<file path="src/rtl/neopixel_pkg.sv">
// Shared WS2812 constants and receiver state type.
package neopixel_pkg;

    localparam int unsigned PIXEL_W   = 24;
    localparam int unsigned BIT_CNT_W = 5;
    localparam int unsigned CNT_W     = 16;

    // Pulse timing in cycles at 27 MHz, shared with the transmit driver
    localparam int unsigned T_THRESH_DEF   = 16;
    localparam int unsigned T_MAX_HIGH_DEF = 54;
    localparam int unsigned T_RESET_DEF    = 1350;

    typedef enum logic [1:0] {
        SYNC = 2'd0,
        IDLE = 2'd1,
        HIGH = 2'd2,
        LOW  = 2'd3
    } rx_state_e;

endpackage

</file>
<file path="src/rtl/neopixel_rx_sync.sv">
// Two-flop synchronizer for the raw data line plus a registered edge detector.
module neopixel_rx_sync (
    input  logic i_clk,
    input  logic i_reset,
    input  logic i_din,
    output logic o_level,
    output logic o_rise,
    output logic o_fall
);

    logic meta_q;
    logic sync_q;

    // Synchronize, then register level and edge pulses together so they stay aligned
    always_ff @(posedge i_clk) begin
        if (i_reset) begin
            meta_q  <= 1'b0;
            sync_q  <= 1'b0;
            o_level <= 1'b0;
            o_rise  <= 1'b0;
            o_fall  <= 1'b0;
        end else begin
            meta_q  <= i_din;
            sync_q  <= meta_q;
            o_level <= sync_q;
            o_rise  <= sync_q & ~o_level;
            o_fall  <= ~sync_q & o_level;
        end
    end

endmodule

</file>
<file path="src/rtl/neopixel_receiver.sv">
// WS2812 line decoder: classifies bits by high time, assembles GRB pixels and
// writes them sequentially into a pixel buffer, one frame per latch gap.
module neopixel_receiver
    import neopixel_pkg::*;
#(
    parameter int unsigned T_THRESH   = T_THRESH_DEF,
    parameter int unsigned T_MAX_HIGH = T_MAX_HIGH_DEF,
    parameter int unsigned T_RESET    = T_RESET_DEF,
    parameter int unsigned ADDR_W     = 8
) (
    input  logic               i_clk,
    input  logic               i_reset,
    input  logic               i_din,
    output logic               o_wr_en,
    output logic [ADDR_W-1:0]  o_wr_addr,
    output logic [PIXEL_W-1:0] o_wr_data,
    output logic               o_frame_done,
    output logic [ADDR_W:0]    o_pixel_count,
    output logic               o_err
);

    localparam int unsigned IDX_W = ADDR_W + 1;

    // cnt_q clears on the registered edge pulse, so it lags the elapsed time by one
    localparam logic [CNT_W-1:0]     THRESH_M1   = CNT_W'(T_THRESH - 1);
    localparam logic [CNT_W-1:0]     MAX_HIGH_M1 = CNT_W'(T_MAX_HIGH - 1);
    localparam logic [CNT_W-1:0]     RESET_M1    = CNT_W'(T_RESET - 1);
    localparam logic [BIT_CNT_W-1:0] LAST_BIT    = BIT_CNT_W'(PIXEL_W - 1);
    localparam logic [IDX_W-1:0]     PIX_MAX     = IDX_W'(1 << ADDR_W);

    logic line_level;
    logic line_rise;
    logic line_fall;

    rx_state_e state_q;
    rx_state_e state_d;

    logic [CNT_W-1:0]     cnt_q;
    logic [PIXEL_W-2:0]   shift_q;
    logic [PIXEL_W-2:0]   shift_d;
    logic [BIT_CNT_W-1:0] bit_cnt_q;
    logic [BIT_CNT_W-1:0] bit_cnt_d;
    logic [IDX_W-1:0]     pix_idx_q;
    logic [IDX_W-1:0]     pix_idx_d;

    logic               wr_en_d;
    logic [ADDR_W-1:0]  wr_addr_d;
    logic [PIXEL_W-1:0] wr_data_d;
    logic               frame_done_d;
    logic [ADDR_W:0]    pixel_count_d;
    logic               err_d;

    logic bit_c;
    logic stuck_c;
    logic gap_c;

    neopixel_rx_sync u_sync (
        .i_clk   (i_clk),
        .i_reset (i_reset),
        .i_din   (i_din),
        .o_level (line_level),
        .o_rise  (line_rise),
        .o_fall  (line_fall)
    );

    assign bit_c   = (cnt_q >= THRESH_M1);
    assign stuck_c = (cnt_q >= MAX_HIGH_M1);
    assign gap_c   = (cnt_q >= RESET_M1);

    // Pulse-width counter: restarts on every edge, saturates at all-ones
    always_ff @(posedge i_clk) begin
        if (i_reset) begin
            cnt_q <= '0;
        end else if (line_rise || line_fall) begin
            cnt_q <= '0;
        end else if (cnt_q != '1) begin
            cnt_q <= cnt_q + CNT_W'(1);
        end
    end

    // State register
    always_ff @(posedge i_clk) begin
        if (i_reset) begin
            state_q <= SYNC;
        end else begin
            state_q <= state_d;
        end
    end

    // Next-state logic; in LOW a new bit wins over a coincident gap timeout
    always_comb begin
        state_d = state_q;
        case (state_q)
            SYNC: if (!line_level && gap_c) state_d = IDLE;
            IDLE: if (line_rise) state_d = HIGH;
            HIGH: begin
                if (stuck_c) begin
                    state_d = SYNC;
                end else if (line_fall) begin
                    state_d = LOW;
                end
            end
            LOW: begin
                if (line_rise) begin
                    state_d = HIGH;
                end else if (gap_c) begin
                    state_d = IDLE;
                end
            end
            default: state_d = SYNC;
        endcase
    end

    // Datapath and next output values: bit shift, pixel write/drop, frame end, errors
    always_comb begin
        shift_d       = shift_q;
        bit_cnt_d     = bit_cnt_q;
        pix_idx_d     = pix_idx_q;
        wr_en_d       = 1'b0;
        wr_addr_d     = o_wr_addr;
        wr_data_d     = o_wr_data;
        frame_done_d  = 1'b0;
        pixel_count_d = o_pixel_count;
        err_d         = 1'b0;
        case (state_q)
            HIGH: begin
                if (stuck_c) begin
                    err_d     = 1'b1;
                    shift_d   = '0;
                    bit_cnt_d = '0;
                    pix_idx_d = '0;
                end else if (line_fall) begin
                    shift_d = {shift_q[PIXEL_W-3:0], bit_c};
                    if (bit_cnt_q == LAST_BIT) begin
                        bit_cnt_d = '0;
                        if (pix_idx_q == PIX_MAX) begin
                            err_d = 1'b1;
                        end else begin
                            wr_en_d   = 1'b1;
                            wr_addr_d = pix_idx_q[ADDR_W-1:0];
                            wr_data_d = {shift_q, bit_c};
                            pix_idx_d = pix_idx_q + IDX_W'(1);
                        end
                    end else begin
                        bit_cnt_d = bit_cnt_q + BIT_CNT_W'(1);
                    end
                end
            end
            LOW: begin
                if (!line_rise && gap_c) begin
                    frame_done_d  = 1'b1;
                    pixel_count_d = pix_idx_q;
                    err_d         = (bit_cnt_q != '0);
                    wr_addr_d     = '0;
                    pix_idx_d     = '0;
                    bit_cnt_d     = '0;
                    shift_d       = '0;
                end
            end
            default: ;
        endcase
    end

    // Datapath and output registers
    always_ff @(posedge i_clk) begin
        if (i_reset) begin
            shift_q       <= '0;
            bit_cnt_q     <= '0;
            pix_idx_q     <= '0;
            o_wr_en       <= 1'b0;
            o_wr_addr     <= '0;
            o_wr_data     <= '0;
            o_frame_done  <= 1'b0;
            o_pixel_count <= '0;
            o_err         <= 1'b0;
        end else begin
            shift_q       <= shift_d;
            bit_cnt_q     <= bit_cnt_d;
            pix_idx_q     <= pix_idx_d;
            o_wr_en       <= wr_en_d;
            o_wr_addr     <= wr_addr_d;
            o_wr_data     <= wr_data_d;
            o_frame_done  <= frame_done_d;
            o_pixel_count <= pixel_count_d;
            o_err         <= err_d;
        end
    end

endmodule

</file>
<file path="config.mk">
export PLATFORM = asap7
export DESIGN_NAME = neopixel_receiver
export DESIGN_NICKNAME = d
export VERILOG_FILES = /design/src/rtl/neopixel_pkg.sv /design/src/rtl/neopixel_rx_sync.sv /design/src/rtl/neopixel_receiver.sv
export SDC_FILE = /design/constraint.sdc
export NUM_CORES = 1
export LEC_CHECK = 0
export BUFFER_PORTS_ARGS = -buffer_cell BUFx2_ASAP7_75t_R
export CAP_MARGIN = 20
export CORE_MARGIN = 1
export CORE_UTILIZATION = 55
export CORNER = WC
export DETAILED_ROUTE_END_ITERATION = 10
export PLACE_DENSITY = 0.76
export SETUP_SLACK_MARGIN = 2.0
export SYNTH_ARGS = -nofsm -noshare
export SYNTH_HDL_FRONTEND = slang
export SYNTH_SLANG_ARGS = --single-unit
</file>
<file path="constraint.sdc">
# times in ps, capacitances in fF
create_clock -name i_clk -period 852 [get_ports i_clk]
set_clock_uncertainty 20 [all_clocks]
set_input_delay 0 -clock i_clk [delete_from_list [all_inputs] [get_ports i_clk]]
set_output_delay 0 -clock i_clk [all_outputs]
set_load 5 [all_outputs]
</file>
**After elaboration in Yosys (flattened, before gate mapping)**

Cells that the tools add are included.

- Bits in registers: 104
- Input bits: 3
- Output and inout port bits: 44
- Logic and storage cells: 102

- Add/subtract/negate cells: 3
- Order comparisons: 3
- Equal/unequal tests: 17
- Mux-type cells: 36
- Bitwise logic cells: 10
- Reductions and logical operators: 17

Operators with widths:

| kind | count |
|---|---|
| $mux W23 | 3 |
| $pmux W23 S2 | 1 |
| $mux W9 | 5 |
| $mux W8 | 5 |
| $mux W5 | 4 |
| $pmux W9 S2 | 1 |
| $add A16 B1 Y16 const B | 1 |
| $ge A16 B11 Y1 const B | 1 |
| $ge A16 B4 Y1 const B | 1 |
| $ge A16 B6 Y1 const B | 1 |
| $ne A16 B16 Y1 const B | 1 |
| $pmux W8 S2 | 1 |
| $mux W2 | 6 |
| $ne A2 B2 Y1 const B | 5 |
| $pmux W5 S2 | 1 |
| $reduce_and A5 Y1 | 2 |
| $add A9 B1 Y9 const B | 1 |
| $eq A9 B9 Y1 const B | 1 |
| $not A1 Y1 | 8 |
| $pmux W2 S4 | 1 |
| $mux W1 | 7 |
| $ne A3 B2 Y1 const B | 2 |
| $ne A3 B3 Y1 const B | 2 |
| $reduce_and A6 Y1 | 1 |
| other kinds (18) | 24 |

**Logic depth before layout (Yosys ltp)**

Gate-level depths: netlist (run 1).

- Depth after elaboration: 6
- Gate-level depth with buffers: 9
- Gate-level depth less buffers: 6

**By module**

Synthesis (run 1) repeated with hierarchy kept, for this count alone.

- Cells, all modules: 534
- Area, all modules: 69.838 um^2

By module, submodules not included:

| module | times used | cells an instance | area each (um^2) | seq. area each (um^2) |
|---|---|---|---|---|
| neopixel_receiver | 1 | 520 | 67.578 | 28.868 |
| neopixel_rx_sync | 1 | 14 | 2.260 | 1.458 |

**Least setup slack after synthesis (run 1)**

No wires, ideal clock.

- Path kind: flip-flop to flip-flop
- Start: reg bit_cnt_q[1]
- End: reg o_wr_addr[1]
- Library setup time: 28.1 ps
- Arrival time: 467.8 ps
- Data required time: 803.9 ps
- Slack: 336.1 ps
- Cell stages (with the launch flop): 9
- Buffers on the path: 2
- Clock period less this slack: 515.9 ps
- Cell sequence: DFFHQNx1 > OR3x1 > OR3x1 > OR5x1 > BUFx6f > OAI21x1 > BUFx6f > AND4x1 > AO21x2

- Word-level cells in the longest chain between the ends: 3

Ends and longest elaborated chain:

| what | line | text |
|---|---|---|
| start, declared | neopixel_receiver.sv:41 | `logic [BIT_CNT_W-1:0] bit_cnt_q;` |
| start signal, assigned | neopixel_receiver.sv:178 | `bit_cnt_q <= bit_cnt_d;` |
| $eq A5 B5 Y1 | neopixel_receiver.sv:134 | `if (bit_cnt_q == LAST_BIT) begin` |
| $ne A2 B2 Y1 (no line) | n/a |  |
| $reduce_and A6 Y1 (no line) | n/a |  |
| end signal, assigned | neopixel_receiver.sv:181 | `o_wr_addr <= wr_addr_d;` |
| end, declared | neopixel_receiver.sv:15 | `output logic [ADDR_W-1:0] o_wr_addr,` |

No other way between the ends.
A chain may end at the register's enable or synchronous reset.

**Final worst setup path (run 1)**

- Start: reg cnt_q[13]
- End: reg bit_cnt_q[4]

- Word-level cells in the longest chain between the ends: 4

Ends and longest elaborated chain:

| what | line | text |
|---|---|---|
| start, declared | neopixel_receiver.sv:38 | `logic [CNT_W-1:0] cnt_q;` |
| start signal, assigned | neopixel_receiver.sv:77 | `cnt_q <= cnt_q + CNT_W'(1);` |
| $ge A16 B11 Y1 | neopixel_receiver.sv:68 | `assign gap_c = (cnt_q >= RESET_M1);` |
| $logic_and A1 B1 Y1 | neopixel_receiver.sv:150 | `if (!line_rise && gap_c) begin` |
| $ne A2 B2 Y1 (no line) | n/a |  |
| $reduce_and A3 Y1 (no line) | n/a |  |

Several ways; a longest one is shown, not always the timed one.

==> impl_metrics.xml, run 1 <==
<?xml version="1.0" encoding="UTF-8"?>
<metrics>
  <group name="power">
    <metric name="power.combinational.fraction" unit="">0.026</metric>
    <metric name="pwr_density_cell" unit="nW/µm²">2320</metric>
    <metric name="switching_share" unit="">0.222</metric>
    <metric name="vdd.ir_drop.worst" unit="µV">993</metric>
    <metric name="power.sequential.fraction" unit="">0.635</metric>
    <metric name="p_int" unit="mW">0.139</metric>
    <metric name="leakagePower" unit="nW">1120</metric>
    <metric name="net-switching-power" unit="mW">0.0400</metric>
    <metric name="power.clock.fraction" unit="">0.338</metric>
  </group>
  <group name="finish">
    <metric name="n_antenna_cell" unit="">0</metric>
    <metric name="layout-area-overhead-vs-synth" unit="%">3.37</metric>
    <metric name="fraction_of_layout_cells_with_a_size_suffix_above_1" unit="">0.298</metric>
    <metric name="fillCellCount" unit="">710</metric>
    <metric name="final_net_count" unit="">615</metric>
  </group>
  <group name="clock_tree">
    <metric name="cts.htree.levels" unit="">3</metric>
    <metric name="clock_root_buffer" unit="">BUFx4_ASAP7_75t_R</metric>
    <metric name="cts_tree" unit="">done</metric>
    <metric name="clock_sinks" unit="">104</metric>
    <metric name="cts.path.max_buffers" unit="">2</metric>
    <metric name="worstSkewPairLatency" unit="ps">98</metric>
    <metric name="cts-buffers-inserted" unit="">9</metric>
    <metric name="cts.repair.resized" unit="">0</metric>
    <metric name="clk_transition_reported_paths" unit="ps">43</metric>
  </group>
  <group name="logic_synthesis">
    <metric name="ys_seq_elements" unit="">104</metric>
    <metric name="synth.cells.most_frequent" unit="">104 x DFFHQNx1_ASAP7_75t_R, 90 x INVx1_ASAP7_75t_R, 62 x BUFx2_ASAP7_75t_R, 56 x AND3x1_ASAP7_75t_R, 41 x NAND2x1_ASAP7_75t_R</metric>
    <metric name="synth_largest_area_cell" unit="">DFFHQNx1_ASAP7_75t_R</metric>
    <metric name="post_synth_num_cell_types" unit="">34</metric>
    <metric name="yosys-top-cells-area" unit="">DFFHQNx1_ASAP7_75t_R 41%, AND3x1_ASAP7_75t_R 6.5%, BUFx2_ASAP7_75t_R 6.0%</metric>
    <metric name="synth_sequential_area_ratio" unit="">0.405</metric>
    <metric name="synthesis.yosys.warnings" unit="">1</metric>
    <metric name="syn-mean-instance-area" unit="µm²">0.121</metric>
    <metric name="mappedNetlistNets" unit="">621</metric>
    <metric name="postSynth.topFlopCell" unit="">DFFHQNx1_ASAP7_75t_R</metric>
    <metric name="yosysMostFrequentCell" unit="">DFFHQNx1_ASAP7_75t_R</metric>
    <metric name="synth.cell_area" unit="µm²">74.8</metric>
    <metric name="yosys.area.top_type_share" unit="">0.405</metric>
    <metric name="synth_cells" unit="">618</metric>
    <metric name="ys_async_sr_fraction" unit="">0</metric>
  </group>
  <group name="worst_setup_path">
    <metric name="worst-path-buf-inv" unit="">1</metric>
    <metric name="crit_path_max_fanout" unit="">65</metric>
    <metric name="timing.setup.critical_path_class" unit="">reg2reg</metric>
    <metric name="crit_chain" unit="">AND4x2 -&gt; AND3x1 -&gt; OA21x2 -&gt; AOI211x1 -&gt; BUFx5 -&gt; NAND2x1 -&gt; AO32x1</metric>
    <metric name="startpoint_class" unit="">register</metric>
    <metric name="cp_top_family" unit="">simple AND/OR/NAND/NOR gates</metric>
    <metric name="r2r_start" unit="">cnt_q[13]</metric>
    <metric name="worst_ep_required_time" unit="ps">906</metric>
    <metric name="r2r_slack" unit="ps">245</metric>
    <metric name="cp.arrival" unit="ps">661</metric>
    <metric name="critical-path-slowest-cell" unit="">DFFHQNx1_ASAP7_75t_R</metric>
    <metric name="timing.critical_path.slowest_cell_delay" unit="ps">120</metric>
    <metric name="ff2ff_path_depth" unit="">7</metric>
    <metric name="critical_path.reg2reg.endpoint" unit="">bit_cnt_q[4]</metric>
    <metric name="timing.critical_path.to_type" unit="">register</metric>
  </group>
  <group name="route">
    <metric name="routed_wirelength" unit="µm">1190</metric>
    <metric name="detailed_router_iteration_count_before_antenna_repair" unit="">4</metric>
    <metric name="routedLengthm2" unit="µm">501</metric>
    <metric name="sum_of_m4_wire_segment_lengths_after_detailed_routing" unit="µm">87</metric>
    <metric name="drtAntennaViolNets" unit="">0</metric>
    <metric name="drt-initial-drc-count" unit="">152</metric>
    <metric name="route.vias.total" unit="">4842</metric>
    <metric name="detail_route.vias_per_cell" unit="">6.91</metric>
    <metric name="m3_wirelength" unit="µm">566</metric>
    <metric name="remaining_drc_errors" unit="">0</metric>
    <metric name="avgRoutedWirePerCell" unit="µm">1.69</metric>
  </group>
  <group name="die">
    <metric name="die_width" unit="µm">13.7</metric>
    <metric name="floorplan.initialDensity" unit="">0.568</metric>
    <metric name="total_die_area" unit="µm²">187</metric>
    <metric name="fp-row-count" unit="">42</metric>
    <metric name="design.core.area" unit="µm²">132</metric>
    <metric name="dieHeight" unit="µm">13.7</metric>
    <metric name="num_io_pins" unit="">47</metric>
  </group>
  <group name="timing">
    <metric name="final.setup.tns" unit="ps">0</metric>
    <metric name="finalHoldViolations" unit="">0</metric>
    <metric name="timing_worst_slew_pin_value" unit="ps">272</metric>
    <metric name="final_max_slew_viol_count" unit="">0</metric>
    <metric name="unrepaired_setup_endpoints_after_global_routing" unit="">false</metric>
    <metric name="setup_viol_count_final" unit="">0</metric>
    <metric name="finalWorstPathRequiredPeriod" unit="ps">607</metric>
    <metric name="fin_crit_sh" unit="">0.713</metric>
    <metric name="max_freq" unit="MHz">1650</metric>
    <metric name="slew-limit-headroom" unit="">0.149</metric>
    <metric name="hold_ws" unit="ps">12.9</metric>
  </group>
  <group name="grt">
    <metric name="global_route.overflow_total" unit="">0</metric>
    <metric name="globalRouteTotalUtil" unit="">0.0809</metric>
    <metric name="grt_start_max_net_pins" unit="">78</metric>
    <metric name="first_pass_grt_wire_length" unit="µm">1980</metric>
    <metric name="first_global_vias" unit="">4505</metric>
  </group>
  <group name="min_path">
    <metric name="whs_path_depth" unit="">6</metric>
    <metric name="hold_path_startpoint" unit="">i_din</metric>
    <metric name="timing.hold.worst_endpoint" unit="">u_sync.meta_q</metric>
    <metric name="hold_path.class" unit="">in2reg</metric>
  </group>
  <group name="job">
    <metric name="max-cap-violations" unit="">0</metric>
  </group>
  <group name="place">
    <metric name="dp.final_hpwl" unit="µm">799</metric>
    <metric name="place.gp.congestion" unit="">0.558</metric>
    <metric name="port_buffers" unit="">46</metric>
  </group>
  <group name="status">
    <metric name="run_status" unit="">finished clean</metric>
  </group>
</metrics>
## metrics by stage
step	setup WS, ps	cells	utilization	total power [mW]	area (µm²)
final	245	701	0.587	0.180	77.3
after global routing	219	701	0.587	0.184	77.3
after detailed placement	265	677	0.570	0.123	75.1
after CTS	255	701	0.587	0.181	77.3
after floorplan	336	618	-	0.123	74.8
after global placement	274	677	0.570	0.123	75.1
## timing repair
item | 4_1_cts | 5_1_grt
endpoints found under the setup margin | 0 | 0
hold endpoints to repair | 20 | 0
hold buffers | 8 | 0
setup buffers | 0 | 0
## state kept, by name, summed over array words and instances (netlist names), 2 cells and up
register	flops
bit_cnt_q	5
o_wr_addr	8
cnt_q	16
state_q	2
pix_idx_q	9
o_pixel_count	9
o_wr_data	24
shift_q	23
## area by class of cell
cell class	instances	area [µm²]	share of cell area
multi-input combinational	348	34.5	0.447
clock inverter	3	0.292	0.00377
sequential	104	30.3	0.392
timing repair buffer	58	4.32	0.0558
tap	84	2.45	0.0317
inverter	91	4.01	0.0519
clock buffer	13	1.39	0.0179
## how the worst max path moves through the flow
stage / start / slack (ps) / end / depth (start not counted)
floorplan: bit_cnt_q[1] / 336 / o_wr_addr[1] / 8
global placement: cnt_q[13] / 274 / bit_cnt_q[4] / 7
detailed placement: cnt_q[13] / 265 / bit_cnt_q[4] / 7
CTS: cnt_q[13] / 255 / bit_cnt_q[4] / 7
global route: cnt_q[13] / 219 / bit_cnt_q[4] / 7
finish: cnt_q[13] / 245 / bit_cnt_q[4] / 7
## kinds of logic (layout without fill, tap and decap cells)
group / after synthesis / count (layout) / synth area share
buffers and inverters: 166 / 165 / 0.133
flip-flops: 104 / 104 / 0.405
XOR/XNOR: 3 / 3 / 0.00643
AO/OA/AOI/OAI: 122 / 122 / 0.182
AND/OR/NAND/NOR: 223 / 223 / 0.273
## tightest hold or removal path: stages
cell	delay [ps]
BUFx2_ASAP7_75t_R	23
BUFx2_ASAP7_75t_R	26
BUFx2_ASAP7_75t_R	26
BUFx2_ASAP7_75t_R	26
AND2x2_ASAP7_75t_R	27
BUFx2_ASAP7_75t_R	27
## cell usage in the layout (no fill, tap or decap), types with 2 or more instances in the layout
| master | n |
|---|---|
| XOR2x2_ASAP7_75t_R | 3 |
| NOR2x1_ASAP7_75t_R | 40 |
| OR3x1_ASAP7_75t_R | 29 |
| INVx2_ASAP7_75t_R | 2 |
| AOI21x1_ASAP7_75t_R | 16 |
| AND5x1_ASAP7_75t_R | 6 |
| OR4x1_ASAP7_75t_R | 8 |
| NAND2x1_ASAP7_75t_R | 41 |
| AO32x1_ASAP7_75t_R | 3 |
| OR5x1_ASAP7_75t_R | 3 |
| AOI211x1_ASAP7_75t_R | 2 |
| OAI21x1_ASAP7_75t_R | 8 |
| OA21x2_ASAP7_75t_R | 34 |
| AO21x1_ASAP7_75t_R | 15 |
| NOR3x1_ASAP7_75t_R | 2 |
| AO21x2_ASAP7_75t_R | 3 |
| AND2x2_ASAP7_75t_R | 15 |
| OR2x2_ASAP7_75t_R | 11 |
| AND4x1_ASAP7_75t_R | 8 |
| BUFx2_ASAP7_75t_R | 58 |
| BUFx5_ASAP7_75t_R | 2 |
| NAND3x1_ASAP7_75t_R | 2 |
| INVx1_ASAP7_75t_R | 89 |
| AND3x1_ASAP7_75t_R | 56 |
| DFFHQNx1_ASAP7_75t_R | 104 |
| OA211x2_ASAP7_75t_R | 38 |
| BUFx4_ASAP7_75t_R | 9 |
## power by group through the flow
stage | sequential (mW) | combinational (mW) | clock, mW
global route | 0.114 | 0.00494 | 0.0649
finish | 0.114 | 0.00471 | 0.0608
floorplan | 0.119 | 0.00409 | 0
CTS | 0.114 | 0.00471 | 0.0618
global placement | 0.119 | 0.00414 | 0
detailed placement | 0.119 | 0.00419 | 0
## per-layer routing
layer	GRT usage	up-vias	share of wire
M4	0.0272	36	0.073
M7	0	-	0
M1	-	2001	-
M2	0.188	2587	0.42
M3	0.159	218	0.48
M5	0.0214	0	0.024
M6	0	0	0
Power figures use the tool's default switching activity.
==> run 2: changes to the inputs <==
--- a/config.mk
+++ b/config.mk
@@ -8,10 +8,10 @@
 export BUFFER_PORTS_ARGS = -buffer_cell BUFx2_ASAP7_75t_R
 export CAP_MARGIN = 20
 export CORE_MARGIN = 1
-export CORE_UTILIZATION = 55
+export CORE_UTILIZATION = 54
 export CORNER = WC
 export DETAILED_ROUTE_END_ITERATION = 10
-export PLACE_DENSITY = 0.76
+export PLACE_DENSITY = 0.78
 export SETUP_SLACK_MARGIN = 2.0
 export SYNTH_ARGS = -nofsm -noshare
 export SYNTH_HDL_FRONTEND = slang
==> constraint.sdc (replaced) <==
# times in ps, capacitances in fF
create_clock -name i_clk -period 550 [get_ports i_clk]
set_clock_uncertainty 20 [all_clocks]
set_input_delay 0 -clock i_clk [delete_from_list [all_inputs] [get_ports i_clk]]
set_output_delay 0 -clock i_clk [all_outputs]
set_load 5 [all_outputs]
==> run 2 against run 1 <==
Via count grew 3.4%. Routed wire length grew 2.4%. Final cell count grew 3.3%. Die area grew 1.6%. Setup slack lost 220 ps. Total power grew 78%. Non-clock buffer count grew 21.
==> impl_metrics.xml, run 2 (synthesized netlist as in run 1, its figures left out) <==
<?xml version="1.0" encoding="UTF-8"?>
<metrics>
  <group name="status">
    <metric name="run_status" unit="">finished clean</metric>
  </group>
  <group name="place">
    <metric name="numPlacedInstances" unit="">700</metric>
    <metric name="preCtsSetupSlack" unit="ps">34.6</metric>
    <metric name="port_buffers" unit="">46</metric>
    <metric name="dp.final_hpwl" unit="µm">841</metric>
    <metric name="placed_cell_area" unit="µm²">76.9</metric>
    <metric name="place.gp.congestion" unit="">0.542</metric>
  </group>
  <group name="min_path">
    <metric name="hold_path.class" unit="">in2reg</metric>
  </group>
  <group name="route">
    <metric name="m3_wirelength" unit="µm">607</metric>
    <metric name="detail_route.vias_per_cell" unit="">6.91</metric>
    <metric name="sum_of_m4_wire_segment_lengths_after_detailed_routing" unit="µm">85</metric>
    <metric name="drtAntennaViolNets" unit="">0</metric>
    <metric name="remaining_drc_errors" unit="">0</metric>
    <metric name="avgRoutedWirePerCell" unit="µm">1.68</metric>
    <metric name="routed_wirelength" unit="µm">1210</metric>
    <metric name="detailed_router_iteration_count_before_antenna_repair" unit="">4</metric>
    <metric name="drt-initial-drc-count" unit="">99</metric>
    <metric name="route.vias.total" unit="">5005</metric>
    <metric name="routedLengthm2" unit="µm">493</metric>
  </group>
  <group name="finish">
    <metric name="most_common_cell_after_layout_fill_and_taps_aside" unit="">DFFHQNx1_ASAP7_75t_R</metric>
    <metric name="fraction_of_layout_cells_with_a_size_suffix_above_1" unit="">0.321</metric>
    <metric name="area.sequential" unit="µm²">30.3</metric>
    <metric name="reg_top3" unit="">o_wr_data x24, shift_q x23, cnt_q x16</metric>
    <metric name="finish.cell_count_without_fillers" unit="">724</metric>
    <metric name="n_antenna_cell" unit="">0</metric>
    <metric name="fillCellCount" unit="">722</metric>
    <metric name="largest_register_ffs" unit="">24</metric>
    <metric name="most_used_cells_in_the_layout_excluding_fill_and_tap_cells" unit="">104 x DFFHQNx1_ASAP7_75t_R, 89 x INVx1_ASAP7_75t_R, 73 x BUFx2_ASAP7_75t_R</metric>
    <metric name="finalCoreUtilization" unit="">0.594</metric>
    <metric name="multiInputGateArea" unit="µm²">34.5</metric>
    <metric name="finished_layout_cell_area" unit="µm²">80.8</metric>
    <metric name="regMostFlops" unit="">o_wr_data</metric>
    <metric name="layout-area-overhead-vs-synth" unit="%">8.03</metric>
    <metric name="final_net_count" unit="">636</metric>
  </group>
  <group name="clock_tree">
    <metric name="cts_tree" unit="">done</metric>
    <metric name="cts.htree.levels" unit="">3</metric>
    <metric name="worstSkewPairLatency" unit="ps">100</metric>
    <metric name="clock_root_buffer" unit="">BUFx4_ASAP7_75t_R</metric>
    <metric name="cts.path.max_buffers" unit="">2</metric>
    <metric name="postCtsSetupRepairBufs" unit="">0</metric>
    <metric name="clock_sinks" unit="">104</metric>
    <metric name="clk_transition_reported_paths" unit="ps">49</metric>
    <metric name="cts-buffers-inserted" unit="">9</metric>
  </group>
  <group name="timing">
    <metric name="timing.final.ws_setup" unit="ps">22.0</metric>
    <metric name="timing_worst_slew_pin_value" unit="ps">176</metric>
    <metric name="finalWorstPathRequiredPeriod" unit="ps">528</metric>
    <metric name="max_freq" unit="MHz">1890</metric>
    <metric name="final.setup.tns" unit="ps">0</metric>
    <metric name="setup_viol_count_final" unit="">0</metric>
    <metric name="unrepaired_setup_endpoints_after_global_routing" unit="">false</metric>
    <metric name="slew-limit-headroom" unit="">0.450</metric>
    <metric name="final_max_slew_viol_count" unit="">0</metric>
    <metric name="hold_ws" unit="ps">6.70</metric>
    <metric name="finalHoldViolations" unit="">0</metric>
    <metric name="fin_crit_sh" unit="">0.960</metric>
  </group>
  <group name="grt">
    <metric name="globalRouteTotalUtil" unit="">0.0798</metric>
    <metric name="first_pass_grt_wire_length" unit="µm">2050</metric>
    <metric name="global_route.overflow_total" unit="">0</metric>
    <metric name="first_global_vias" unit="">4699</metric>
    <metric name="grt_start_max_net_pins" unit="">78</metric>
  </group>
  <group name="die">
    <metric name="fp-row-count" unit="">43</metric>
    <metric name="dieHeight" unit="µm">13.8</metric>
    <metric name="floorplan.initialDensity" unit="">0.550</metric>
    <metric name="num_io_pins" unit="">47</metric>
    <metric name="total_die_area" unit="µm²">190</metric>
    <metric name="die_width" unit="µm">13.8</metric>
    <metric name="design.core.area" unit="µm²">136</metric>
  </group>
  <group name="power">
    <metric name="fin_total_pwr" unit="mW">0.320</metric>
    <metric name="leakagePower" unit="nW">1190</metric>
    <metric name="vdd.ir_drop.worst" unit="µV">2200</metric>
    <metric name="pwr_density_cell" unit="nW/µm²">3960</metric>
  </group>
  <group name="worst_setup_path">
    <metric name="startpoint_class" unit="">register</metric>
    <metric name="worst_ep_required_time" unit="ps">607</metric>
    <metric name="timing.setup.critical_path_class" unit="">reg2reg</metric>
    <metric name="crit_path_max_fanout" unit="">36</metric>
    <metric name="cp.arrival" unit="ps">585</metric>
    <metric name="timing.critical_path.to_type" unit="">register</metric>
  </group>
  <group name="job">
    <metric name="max-cap-violations" unit="">0</metric>
  </group>
</metrics>
[run 2: cell count changes in the layout (fill, tap and decap cells not counted), sizes merged]
cell	change
INV	-2
CKINVDC	+3
BUF	+20
[run 2: repair_timing]
| item | 4_1_cts | 5_1_grt |
|---|---|---|
| endpoints found under the hold margin | 20 | 0 |
| hold buffers | 8 | 0 |
| gates resized for setup | 0 | 0 |
[run 2: final timing paths]
kind	from	end	slack, ps	cells after the start
max	cnt_q[14]	bit_cnt_q[3]	22	7
min	i_din	u_sync.meta_q	7	6
max reg2reg	cnt_q[14]	bit_cnt_q[3]	22	7
min reg2reg	u_sync.meta_q	u_sync.sync_q	52	1
[run 2: area by class of cell]
type,instances,area share
Timing Repair Buffer,79,0.0749
Sequential cell,104,0.375
Tap cell,86,0.0310
Multi-Input combinational cell,348,0.427
Clock buffer,12,0.0276
Clock inverter,4,0.0141
Inverter,91,0.0496
[run 2: worst max-delay path: stages (launching register included)]
cell	delay, ps
DFFHQNx1_ASAP7_75t_R	110
AND4x2_ASAP7_75t_R	77
AND3x1_ASAP7_75t_R	46
OA21x2_ASAP7_75t_R	51
AOI211x1_ASAP7_75t_R	40
BUFx5_ASAP7_75t_R	73
NAND2x1_ASAP7_75t_R	40
AO32x1_ASAP7_75t_R	41
[run 2: per-layer routing]
layer / up-vias / share of wire / track usage
M6: 0 / 0 / 0
M4: 40 / 0.070 / 0.0193
M1: 2043 / - / -
M3: 224 / 0.50 / 0.163
M5: 0 / 0.023 / 0.0231
M2: 2698 / 0.41 / 0.183
M7: - / 0 / 0
[run 2: where the power goes]
part	internal, mW	switching, mW	leakage (nW)
Combinational	0.00212	0.00418	877
Clock	0.0712	0.0654	53.3
Sequential	0.175	0.000714	262
==> run 3: changes to the inputs <==
--- a/config.mk
+++ b/config.mk
@@ -8,10 +8,10 @@
 export BUFFER_PORTS_ARGS = -buffer_cell BUFx2_ASAP7_75t_R
 export CAP_MARGIN = 20
 export CORE_MARGIN = 1
-export CORE_UTILIZATION = 54
+export CORE_UTILIZATION = 55
 export CORNER = WC
 export DETAILED_ROUTE_END_ITERATION = 10
-export PLACE_DENSITY = 0.78
+export PLACE_DENSITY = 0.76
 export SETUP_SLACK_MARGIN = 2.0
 export SYNTH_ARGS = -nofsm -noshare
 export SYNTH_HDL_FRONTEND = slang
==> constraint.sdc (replaced) <==
# times in ps, capacitances in fF
create_clock -name i_clk -period 630 [get_ports i_clk]
set_clock_uncertainty 20 [all_clocks]
set_input_delay 0 -clock i_clk [delete_from_list [all_inputs] [get_ports i_clk]]
set_output_delay 0 -clock i_clk [all_outputs]
set_load 5 [all_outputs]
==> run 3 against run 2 <==
Critical path depth unchanged. Sequential power down 12%. Design area down 2.9%. Global-route usage up 0.31 points. Worst hold slack better by 2.6 ps. Register-to-register slack better by 53 ps. Die area down 1.6%. Critical path type unchanged. Critical endpoint is now shift_q[4]. Highest routed layer unchanged.
==> impl_metrics.xml, run 3 (synthesized netlist as in run 1, its figures left out) <==
<?xml version="1.0" encoding="UTF-8"?>
<metrics>
  <group name="power">
    <metric name="fin_total_pwr" unit="mW">0.252</metric>
    <metric name="pwr_density_cell" unit="nW/µm²">3220</metric>
    <metric name="leakagePower" unit="nW">1150</metric>
    <metric name="switching_share" unit="">0.223</metric>
    <metric name="vdd.ir_drop.worst" unit="µV">1520</metric>
    <metric name="net-switching-power" unit="mW">0.0563</metric>
    <metric name="power.sequential.fraction" unit="">0.611</metric>
    <metric name="p_int" unit="mW">0.195</metric>
    <metric name="power.clock.fraction" unit="">0.365</metric>
    <metric name="power.combinational.fraction" unit="">0.024</metric>
  </group>
  <group name="die">
    <metric name="total_die_area" unit="µm²">187</metric>
    <metric name="dieHeight" unit="µm">13.7</metric>
    <metric name="die_width" unit="µm">13.7</metric>
    <metric name="num_io_pins" unit="">47</metric>
    <metric name="design.core.area" unit="µm²">132</metric>
    <metric name="fp-row-count" unit="">42</metric>
    <metric name="floorplan.initialDensity" unit="">0.568</metric>
  </group>
  <group name="finish">
    <metric name="finished_layout_cell_area" unit="µm²">78.5</metric>
    <metric name="largest_register_ffs" unit="">24</metric>
    <metric name="most_used_cells_in_the_layout_excluding_fill_and_tap_cells" unit="">104 x DFFHQNx1_ASAP7_75t_R, 89 x INVx1_ASAP7_75t_R, 60 x BUFx2_ASAP7_75t_R</metric>
    <metric name="finalCoreUtilization" unit="">0.596</metric>
    <metric name="n_antenna_cell" unit="">0</metric>
    <metric name="fraction_of_layout_cells_with_a_size_suffix_above_1" unit="">0.306</metric>
    <metric name="fillCellCount" unit="">704</metric>
    <metric name="final_net_count" unit="">622</metric>
    <metric name="layout-area-overhead-vs-synth" unit="%">4.93</metric>
    <metric name="reg_top3" unit="">o_wr_data x24, shift_q x23, cnt_q x16</metric>
    <metric name="most_common_cell_after_layout_fill_and_taps_aside" unit="">DFFHQNx1_ASAP7_75t_R</metric>
    <metric name="area.sequential" unit="µm²">30.3</metric>
    <metric name="regMostFlops" unit="">o_wr_data</metric>
    <metric name="multiInputGateArea" unit="µm²">34.5</metric>
  </group>
  <group name="place">
    <metric name="placed_cell_area" unit="µm²">75.7</metric>
    <metric name="port_buffers" unit="">46</metric>
    <metric name="dp.final_hpwl" unit="µm">821</metric>
    <metric name="place.gp.congestion" unit="">0.556</metric>
  </group>
  <group name="grt">
    <metric name="first_pass_grt_wire_length" unit="µm">2020</metric>
    <metric name="grt_start_max_net_pins" unit="">57</metric>
    <metric name="first_global_vias" unit="">4560</metric>
    <metric name="globalRouteTotalUtil" unit="">0.0828</metric>
    <metric name="global_route.overflow_total" unit="">0</metric>
  </group>
  <group name="worst_setup_path">
    <metric name="worst_ep_required_time" unit="ps">688</metric>
    <metric name="timing.critical_path.to_type" unit="">register</metric>
    <metric name="cp.arrival" unit="ps">612</metric>
    <metric name="timing.setup.critical_path_class" unit="">reg2reg</metric>
    <metric name="crit_path_max_fanout" unit="">39</metric>
    <metric name="startpoint_class" unit="">register</metric>
  </group>
  <group name="route">
    <metric name="avgRoutedWirePerCell" unit="µm">1.72</metric>
    <metric name="routed_wirelength" unit="µm">1220</metric>
    <metric name="drt-initial-drc-count" unit="">124</metric>
    <metric name="drtAntennaViolNets" unit="">0</metric>
    <metric name="detailed_router_iteration_count_before_antenna_repair" unit="">4</metric>
    <metric name="route.vias.total" unit="">4966</metric>
    <metric name="remaining_drc_errors" unit="">0</metric>
    <metric name="detail_route.vias_per_cell" unit="">7.01</metric>
  </group>
  <group name="timing">
    <metric name="setup_viol_count_final" unit="">0</metric>
    <metric name="final_max_slew_viol_count" unit="">0</metric>
    <metric name="final.setup.tns" unit="ps">0</metric>
    <metric name="unrepaired_setup_endpoints_after_global_routing" unit="">false</metric>
    <metric name="fin_crit_sh" unit="">0.881</metric>
    <metric name="finalWorstPathRequiredPeriod" unit="ps">555</metric>
    <metric name="timing_worst_slew_pin_value" unit="ps">192</metric>
    <metric name="slew-limit-headroom" unit="">0.401</metric>
    <metric name="max_freq" unit="MHz">1800</metric>
    <metric name="hold_ws" unit="ps">9.26</metric>
    <metric name="finalHoldViolations" unit="">0</metric>
  </group>
  <group name="status">
    <metric name="run_status" unit="">finished clean</metric>
  </group>
  <group name="clock_tree">
    <metric name="worstSkewPairLatency" unit="ps">99</metric>
    <metric name="postCtsSetupRepairBufs" unit="">0</metric>
    <metric name="clock_sinks" unit="">104</metric>
    <metric name="cts.path.max_buffers" unit="">2</metric>
    <metric name="cts-buffers-inserted" unit="">9</metric>
    <metric name="clk_transition_reported_paths" unit="ps">46</metric>
    <metric name="cts_tree" unit="">done</metric>
    <metric name="clock_root_buffer" unit="">BUFx4_ASAP7_75t_R</metric>
    <metric name="cts.htree.levels" unit="">3</metric>
  </group>
  <group name="job">
    <metric name="max-cap-violations" unit="">0</metric>
  </group>
  <group name="min_path">
    <metric name="hold_path.class" unit="">in2reg</metric>
  </group>
</metrics>
==> run 3: worst paths after layout <==
path | startpoint | endpoint | slack (ps) | depth (start not counted)
worst max-delay path | cnt_q[7] | shift_q[4] | 75 | 7
worst min register to register | u_sync.meta_q | u_sync.sync_q | 53 | 1
worst min-delay path | i_din | u_sync.meta_q | 9 | 6
worst max register to register | cnt_q[7] | shift_q[4] | 75 | 7
==> run 3: power groups by stage <==
stage	Clock, mW	Sequential [mW]	Combinational, mW
final	0.0920	0.154	0.00609
after detailed placement	0	0.161	0.00543
after global placement	0	0.161	0.00538
after floorplan	0	0.161	0.00522
after CTS	0.0930	0.154	0.00613
after global routing	0.0974	0.154	0.00643
==> run 3: final cells by class <==
type / instances / area share
Inverter: 91 / 0.0511
Clock inverter: 3 / 0.00706
Tap cell: 84 / 0.0312
Clock buffer: 13 / 0.0204
Multi-Input combinational cell: 348 / 0.440
Timing Repair Buffer: 65 / 0.0637
Sequential cell: 104 / 0.386
==> run 3: critical path: stages, from the launching register on <==
cell,delay (ps)
DFFHQNx1_ASAP7_75t_R,115
AND2x2_ASAP7_75t_R,50
OR4x1_ASAP7_75t_R,62
OA21x2_ASAP7_75t_R,44
AOI211x1_ASAP7_75t_R,71
BUFx6f_ASAP7_75t_R,83
AND3x1_ASAP7_75t_R,52
OA21x2_ASAP7_75t_R,32
==> run 3: metrics by stage <==
| step | std cells | worst slack (ps) |
|---|---|---|
| 2_1_floorplan | 618 | 114 |
| 3_3_place_gp | 684 | 90.3 |
| 3_5_place_dp | 684 | 87.6 |
| 4_1_cts | 708 | 82.7 |
| 5_1_grt | 708 | 59.0 |
| 6_report | 708 | 75.2 |
==> run 3: layer usage <==
metal  vias to the layer above  GRT usage  wire (µm)
M1                        2015          -          -
M2                        2651      0.193        496
M3                         266      0.160        577
M4                          34     0.0359        121
M5                           0     0.0164         24
M6                           0          0          0
M7                           -          0          0
==> run 3: timing repair <==
item / 4_1_cts / 5_1_grt
hold buffers: 8 / 0
hold endpoints to repair: 20 / 0
gates resized for setup: 0 / 0
